`src/rtl/display_pkg.sv`:
```
// Shared display types: BCD digit types, conversion FSM states and a decimal-limit helper.
package display_pkg;

   localparam int NDIG_DEF = 8;

   typedef logic [3:0] bcd_t;
   typedef bcd_t [NDIG_DEF-1:0] bcd_vec_t;

   typedef enum logic [1:0] {IDLE, SHIFT, DONE} conv_state_t;

   // Largest value representable in n decimal digits (10^n - 1).
   function automatic longint unsigned max_dec(input int n);
      longint unsigned p;
      p = 1;
      for (int i = 0; i < n; i++) p = p * 10;
      return p - 1;
   endfunction

endpackage

```
`src/rtl/bcd_add3_nibble.sv`:
```
// Shift-add-3 correction for one BCD digit: adds 3 when the digit is 5 or more.
module bcd_add3_nibble
   import display_pkg::*;
(
   input  bcd_t d_in,
   output bcd_t d_out
);

   assign d_out = (d_in >= 4'd5) ? d_in + 4'd3 : d_in;

endmodule

```
`src/rtl/bin2bcd_8digits_seq.sv`:
```
// Sequential shift-add-3 binary-to-BCD converter, one input bit per clock.
// Optional leading-zero blanking enabled by macro LEADING_ZERO_BLANK_EN.
module bin2bcd_8digits_seq
   import display_pkg::*;
#(
   parameter int BIN_W = 27,
   parameter int NDIG  = NDIG_DEF
) (
   input  logic              clk,
   input  logic              rst,
   input  logic              start,
   input  logic [BIN_W-1:0]  bin_in,
   output logic              busy,
   output logic              done,
   output logic              overflow,
   output logic [4*NDIG-1:0] bcd_out,
   output logic [NDIG-1:0]   blank_mask
);

   localparam int              CNT_W   = $clog2(BIN_W + 1);
   localparam longint unsigned MAX_VAL = max_dec(NDIG);

   conv_state_t           state_q, state_d;
   logic [CNT_W-1:0]      cnt_q, cnt_d;
   logic [BIN_W-1:0]      shreg_q, shreg_d;
   bcd_t [NDIG-1:0]       scratch_q, scratch_d;
   logic                  ovf_pend_q, ovf_pend_d;
   logic                  overflow_q, overflow_d;
   bcd_t [NDIG-1:0]       bcd_q, bcd_d;
   logic [NDIG-1:0]       blank_q, blank_d;

   bcd_t [NDIG-1:0]           adj;
   logic [4*NDIG+BIN_W-1:0]   cat_sh;
   bcd_t [NDIG-1:0]           scratch_fin;
   logic [BIN_W-1:0]          shreg_fin;
   logic [NDIG-1:0]           blank_calc;

   genvar gi;
   generate
      for (gi = 0; gi < NDIG; gi++) begin : g_add3
         bcd_add3_nibble u_add3 (
            .d_in  (scratch_q[gi]),
            .d_out (adj[gi])
         );
      end
   endgenerate

   assign cat_sh      = {adj, shreg_q} << 1;
   assign scratch_fin = cat_sh[4*NDIG+BIN_W-1:BIN_W];
   assign shreg_fin   = cat_sh[BIN_W-1:0];

   // Blank every digit above the most significant nonzero one; digit 0 always shows.
   always_comb begin
      blank_calc = '0;
`ifdef LEADING_ZERO_BLANK_EN
      begin
         logic all_zero;
         all_zero = 1'b1;
         for (int i = NDIG - 1; i > 0; i--) begin
            all_zero      = all_zero && (scratch_fin[i] == 4'd0);
            blank_calc[i] = all_zero;
         end
      end
`endif
   end

   always_comb begin
      state_d    = state_q;
      cnt_d      = cnt_q;
      shreg_d    = shreg_q;
      scratch_d  = scratch_q;
      ovf_pend_d = ovf_pend_q;
      overflow_d = overflow_q;
      bcd_d      = bcd_q;
      blank_d    = blank_q;
      case (state_q)
         IDLE, DONE: begin
            if (start) begin
               state_d    = SHIFT;
               shreg_d    = bin_in;
               scratch_d  = '0;
               cnt_d      = CNT_W'(BIN_W);
               ovf_pend_d = 64'(bin_in) > MAX_VAL;
            end else begin
               state_d = IDLE;
            end
         end
         SHIFT: begin
            scratch_d = scratch_fin;
            shreg_d   = shreg_fin;
            cnt_d     = cnt_q - 1'b1;
            // Last shift: publish result; an oversized input saturates to all nines.
            if (cnt_q == CNT_W'(1)) begin
               state_d    = DONE;
               overflow_d = ovf_pend_q;
               bcd_d      = ovf_pend_q ? {NDIG{4'd9}} : scratch_fin;
               blank_d    = ovf_pend_q ? '0 : blank_calc;
            end
         end
         default: state_d = IDLE;
      endcase
   end

   always_ff @(posedge clk or posedge rst) begin
      if (rst) begin
         state_q    <= IDLE;
         cnt_q      <= '0;
         shreg_q    <= '0;
         scratch_q  <= '0;
         ovf_pend_q <= 1'b0;
         overflow_q <= 1'b0;
         bcd_q      <= '0;
         blank_q    <= '0;
      end else begin
         state_q    <= state_d;
         cnt_q      <= cnt_d;
         shreg_q    <= shreg_d;
         scratch_q  <= scratch_d;
         ovf_pend_q <= ovf_pend_d;
         overflow_q <= overflow_d;
         bcd_q      <= bcd_d;
         blank_q    <= blank_d;
      end
   end

   assign busy       = (state_q == SHIFT);
   assign done       = (state_q == DONE);
   assign overflow   = overflow_q;
   assign bcd_out    = bcd_q;
   assign blank_mask = blank_q;

endmodule

```
`config.mk`:
```
export PLATFORM = ihp-sg13g2
export DESIGN_NAME = bin2bcd_8digits_seq
export DESIGN_NICKNAME = d
export VERILOG_FILES = /design/src/rtl/display_pkg.sv /design/src/rtl/bcd_add3_nibble.sv /design/src/rtl/bin2bcd_8digits_seq.sv
export SDC_FILE = /design/constraint.sdc
export NUM_CORES = 1
export LEC_CHECK = 0
export ABC_AREA = 1
export BUFFER_PORTS_ARGS = -buffer_cell sg13g2_buf_1
export CORE_UTILIZATION = 25
export DETAILED_ROUTE_END_ITERATION = 10
export HOLD_SLACK_MARGIN = 0.03
export SETUP_SLACK_MARGIN = 0.4
export SLEW_MARGIN = 20
export SYNTH_ARGS = -nofsm -noshare
export SYNTH_HDL_FRONTEND = slang
export SYNTH_SLANG_ARGS = --single-unit
```
`constraint.sdc`:
```
create_clock -name clk -period 2.8 [get_ports clk]
set_clock_uncertainty 0.05 [all_clocks]
set_input_delay 0.84 -clock clk [delete_from_list [all_inputs] [get_ports clk]]
set_output_delay 0.84 -clock clk [all_outputs]
set_load 0.03 [all_outputs]
```
==> impl_metrics.ini, run 1 <==
[place]
io_buffer_count = 64
place.gp.congestion = 0.521
dp_hpwl_um = 12900

[sta]
rsz0062_at_grt = false
slew_violations = 0
hold_slack_ps = 237
fmax_ghz = 0.539
setup_viol = 0
worst_slew_pin_slew_ps = 233
slew_headroom = 0.907
drv_fanout = 1
fin_setup_tns_ps = 0
timing_hold_violations_final = 0
finalCritPeriodShare = 0.663
finalCriticalPeriod_ps = 1860

[drt]
num_vias = 3755
ant_nets = 0
viasPerCell = 5.72
wl_um = 16300
drt_iter0_drc = 141
first_pass_iters = 4
drc = 0
post_drt_wl_per_cell_um = 24.8

[die]
pin_count = 73
n_tap_cell = 0
coreArea_um2 = 33500
die_x_um = 220
die_h_um = 220
die_area_um2 = 48500
fp-row-count = 48
initial_core_util = 0.256

[final_layout]
diodes = 0
nets = 676
utilization = 0.298
mostFrequentLayoutCells = 108 x buf_1, 102 x o21ai_1, 100 x dfrbpq_1, 91 x nand2_1, 89 x inv_1
drive_above_1_share = 0.0457
final_common_cell = buf_1
area_growth_syn_to_layout_pct = 16.4

[setup_path]
worstPathMaxFanout = 8
regToRegSetupSlack_ps = 940
cp-start-kind = flop
path_class = flop to flop
crit_family = buffers and inverters
crit_path_end_kind = flop
critPathMaxStageDelay_ps = 190
critPathSlowestCell = buf_1
crit_chain = inv_1, nor2_2, inv_4, nor2_2, inv_2, nor2_2, buf_1, buf_1, buf_1, nand2_1, o21ai_1
arrival_ps = 1970
cp_num_buf_inv = 6
cp.required_ps = 2920

[logic_synthesis]
yosys_warnings = 1
ys_ff_latch = 100
syn_avg_cell_area_um2 = 15.9
yosysTopAreaCellShare = 0.571
synth.area.top_cells = dfrbpq_1 57%, o21ai_1 11%, nand2_1 7.7%
ys.flop_type = dfrbpq_1
yosysSeqAreaShare = 0.571
synth_cells = 539
synth_top_area_cell = dfrbpq_1
synth_area_um2 = 8580
synth_cell_types = 24

[status]
run_status = finished, violations left
violations = fanout limit

[clocking]
cts_buffer_depth = 2
clk_latency_ps = 300
post_cts_resized = 0
cts_tree = done
cts_root_buf = buf_8
cts_setup_buffers = 0
htree_levels = 4
hold_buffers = 0
cts_made_buffers = 17
cts.sinks = 100
cts.reportedPaths.clkPinSlew_ps = 30

[pwr]
p_per_area_nw_per_um2 = 616
ir_drop_mv = 9.82
leakagePower_nw = 1530

[grt]
grt_use_total = 0.0462
grt_pass1_wl_um = 25700
grt_pass1_vias = 3967
grt-ovfl-total = 0
antenna_found_initial = 0
grt_max_degree = 17

[hold_path]
hold_path.class = flop to flop

[run]
maxCapViolations = 0
-- cell type report --
type                    count  area, µm²
clock inverters            12       65.3
inverters                  82        459
clock buffers              17        749
flip-flops and latches    100       4900
tie cells                   8       58.1
multi-input cells         324       2930
repair buffers            113        829
fillers                  2215      23500
-- per-layer routing --
metal	vias to the layer above	track usage	wire length, µm
Metal3	43	0.0833	8040
Metal1	2037	-	-
Metal4	0	0	231
Metal2	1675	0.103	7980
Metal5	-	0	0
-- tightest hold or removal path: stages (launching register included) --
cell and delay (ps):
dfrbpq_1 170, nand2_1 40, o21ai_1 40
-- per-stage QoR --
stage | instance area [µm²] | total power, mW | worst slack (ps) | cells
3_3_place_gp | 9170 | 4.86 | 808 | 627
5_1_grt | 9990 | 6.53 | 701 | 656
6_report | 9990 | 6.15 | 944 | 656
2_1_floorplan | 8630 | 4.37 | 828 | 546
4_1_cts | 9990 | 6.21 | 894 | 656
3_5_place_dp | 9170 | 4.90 | 748 | 627
-- kinds of logic after synthesis --
logic type | after synthesis | synth area share
compound gates | 158 | 0.176
xor+xnor | 15 | 0.0254
buf+inv | 114 | 0.0867
flops | 100 | 0.571
mux | 5 | 0.0106
other cells | 1 | 0.000846
simple gates | 146 | 0.129
-- final timing paths --
kind,cells after the start,start,end
max,11,state_q[0]$_DFFE_PP0P_,bcd_out[17]$_DFFE_PP0P_
min,2,bcd_out[9]$_DFFE_PP0P_,bcd_out[9]$_DFFE_PP0P_
max reg2reg,11,state_q[0]$_DFFE_PP0P_,bcd_out[17]$_DFFE_PP0P_
min reg2reg,2,bcd_out[9]$_DFFE_PP0P_,bcd_out[9]$_DFFE_PP0P_
max in group asynchronous,5,rst,bcd_out[9]$_DFFE_PP0P_
min in group asynchronous,2,rst,shreg_q[12]$_DFFE_PP0P_
-- sequential cells by signal (all words and copies together) (netlist names) --
name,flops
scratch_q,32
cnt_q,5
overflow,1
shreg_q,27
state_q,2
bcd_out,32
ovf_pend_q,1
-- cell usage after synthesis (5+ instances only) --
| cell | instances |
|---|---|
| mux2_1 | 5 |
| nand2_1 | 91 |
| inv_1 | 78 |
| a21oi_1 | 21 |
| nor3_1 | 7 |
| xnor2_1 | 15 |
| dfrbpq_1 | 100 |
| a22oi_1 | 28 |
| buf_1 | 19 |
| nor2_1 | 34 |
| o21ai_1 | 102 |
| buf_2 | 9 |
| a21o_1 | 7 |
-- power breakdown --
part	total (mW)	switching, mW	internal (mW)
clock network	1.29	0.424	0.868
logic	1.72	1.12	0.598
registers	3.14	0.256	2.89
No activity file was read; power rests on OpenSTA's default activity.
==> run 2: changes to the inputs <==
--- a/config.mk
+++ b/config.mk
@@ -5,7 +5,7 @@
 export SDC_FILE = /design/constraint.sdc
 export NUM_CORES = 1
 export LEC_CHECK = 0
-export ABC_AREA = 1
+export ABC_AREA = 0
 export BUFFER_PORTS_ARGS = -buffer_cell sg13g2_buf_1
 export CORE_UTILIZATION = 25
 export DETAILED_ROUTE_END_ITERATION = 10
==> constraint.sdc (replaced) <==
create_clock -name clk -period 1.94 [get_ports clk]
set_clock_uncertainty 0.05 [all_clocks]
set_input_delay 0.582 -clock clk [delete_from_list [all_inputs] [get_ports clk]]
set_output_delay 0.582 -clock clk [all_outputs]
set_load 0.03 [all_outputs]
==> run 2 against run 1 <==
First-iteration DRC count up 38%. Core utilization down 0.99 points. Largest power group unchanged. Die area up 6.9%. The flow still finishes with violations (fanout limit).
==> impl_metrics.ini, run 2 <==
[die]
die_area_um2 = 51800
die_h_um = 228
die_x_um = 228
n_tap_cell = 0
fp-row-count = 50
initial_core_util = 0.256
coreArea_um2 = 36300
pin_count = 73

[place]
dpl_worst_slack_ps = 389
dp_hpwl_um = 12600
io_buffer_count = 64
place.gp.congestion = 0.461

[logic_synthesis]
yosysSeqAreaShare = 0.528
synth_top_area_cell = dfrbpq_1
yosysMostFrequentCell = o21ai_1
synth_common_cells = 114 x o21ai_1, 100 x dfrbpq_1, 58 x nand2_1, 43 x a21oi_1, 37 x buf_1
synth_cell_types = 32
synth.area.top_cells = dfrbpq_1 53%, o21ai_1 11%, nand2_1 4.5%
yosysTopAreaCellShare = 0.528
yosys_warnings = 1
synth_cells = 553
ys.flop_type = dfrbpq_1
ys_ff_latch = 100
synth_area_um2 = 9280
syn_avg_cell_area_um2 = 16.8

[drt]
metal4_length_um = 158
drc = 0
drt-metal2-wl_um = 9430
first_pass_iters = 4
drt_iter0_drc = 195
ant_nets = 0
num_vias = 3984
wl_metal3_um = 6920
wl_um = 16500
viasPerCell = 6.08
post_drt_wl_per_cell_um = 25.2

[sta]
slew_violations = 0
timing_hold_violations_final = 0
drv_fanout = 1
finalCriticalPeriod_ps = 1460
finalCritPeriodShare = 0.754
worst_slew_pin_slew_ps = 256
setup_slack_ps = 478
setup_viol = 0
hold_slack_ps = 229
slew_headroom = 0.898
fin_setup_tns_ps = 0
fmax_ghz = 0.684
rsz0062_at_grt = false

[setup_path]
crit_path_end_kind = primary output
crit_chain = nand2b_1, inv_4, buf_2
r2r-start = cnt_q[1]$_DFFE_PP0P_
cp-start-kind = flop
critPathSlowestCell = dfrbpq_1
arrival_ps = 830
critPathMaxStageDelay_ps = 220
crit_path_start = state_q[0]$_DFFE_PP0P_
cp_num_buf_inv = 2
cp.required_ps = 1310
worstPathMaxFanout = 4
path_class = flop to primary output
crit_family = flip-flops

[status]
violations = fanout limit
run_status = finished, violations left

[clocking]
cts_buffer_depth = 2
clk_latency_ps = 300
cts_made_buffers = 17
cts.reportedPaths.clkPinSlew_ps = 30
cts_tree = done
cts.sinks = 100
cts_root_buf = buf_8
htree_levels = 4

[grt]
grtUsagemetal4 = 0
metal2_usage = 0.113
grt-ovfl-total = 0
grt_pass1_vias = 4013
grt_max_degree = 17
grt_busiest_layer = Metal2
use_metal3 = 0.0648
grt_pass1_wl_um = 25900
antenna_found_initial = 0
grt_use_total = 0.0432

[final_layout]
mostFrequentLayoutCells = 120 x buf_1, 114 x o21ai_1, 100 x dfrbpq_1, 58 x nand2_1, 43 x a21oi_1
final_common_cell = buf_1
drive_above_1_share = 0.0687
area_growth_syn_to_layout_pct = 12.6
diodes = 0
nets = 675

[pwr]
p_per_area_nw_per_um2 = 771
leakagePower_nw = 1660
ir_drop_mv = 14.2

[hold_path]
hold_path.class = flop to flop
hold_path.startpoint = shreg_q[23]$_DFFE_PP0P_

[run]
maxCapViolations = 0
## run 2: changes by cell type in the layout (fill, tap and decap cells not counted), sizes merged, moves of 12 or more
cell	change
a21o	+12
a21oi	+22
a22oi	-18
and2	+25
buf	+15
inv	-66
nand2	-32
nor3	+21
o21ai	+12
xnor2	-15
## run 2: stage by stage
stage,cells,total power [mW],area (µm²),utilization
3_5_place_dp,625,6.22,9630,0.265
2_1_floorplan,560,5.73,9340,-
3_3_place_gp,625,6.18,9630,0.265
4_1_cts,655,8.13,10400,0.288
6_report,655,8.06,10400,0.288
5_1_grt,655,8.49,10400,0.288
## run 2: final cells by class
cell class                 instances  area [µm²]
clock buffer                      17         749
clock inverter                    12        65.3
fill                            2445       25800
inverter                          16         127
multi-input combinational        374        3600
sequential                       100        4900
tie                                8        58.1
timing repair buffer             128         949
## run 2: worst paths after layout
kind | slack, ps | end | cells after the start
min in group asynchronous | 480 | bcd_out[1]$_DFFE_PP0P_ | 2
max reg2reg | 490 | bcd_out[17]$_DFFE_PP0P_ | 7
max in group asynchronous | 890 | state_q[1]$_DFFE_PP0P_ | 4
min | 230 | shreg_q[24]$_DFFE_PP0P_ | 2
max | 480 | busy | 3
min reg2reg | 230 | shreg_q[24]$_DFFE_PP0P_ | 2
## run 2: timing repair
action | in CTS | in global routing
setup endpoints to repair | 1 | 1
gates resized for setup | 0 | 1
setup buffers | 1 | 0
hold buffers | 0 | 0
cloned | 0 | 0
## run 2: cell families (layout without fill, tap and decap cells)
family / after synthesis / count (layout) / share of synthesized area
DFF: 100 / 100 / 0.528
buffers and inverters: 78 / 173 / 0.0835
other: 1 / 8 / 0.000782
and+or+nand+nor: 170 / 170 / 0.165
muxes: 9 / 9 / 0.0176
AOI/OAI and AO/OA: 188 / 188 / 0.194
xor gates and xnor gates: 7 / 7 / 0.0109
## run 2: per-layer routing
layer / up-vias / part of all wire
Metal1: 2145 / -
Metal2: 1810 / 0.57
Metal3: 29 / 0.42
Metal4: 0 / 0.0096
Metal5: - / 0
## run 2: worst register-to-register path, stage delays in order, from the launching register on
cell      delay (ps)
dfrbpq_1         210
nand2b_2         120
nor4_2           130
nand2_2          270
buf_1            210
buf_2            160
nor3_2           100
a21o_1            90
## run 2: report_power, final
group / internal [mW] / switching (mW)
registers: 3.84 / 0.407
clock network: 1.25 / 0.631
logic: 0.712 / 1.21
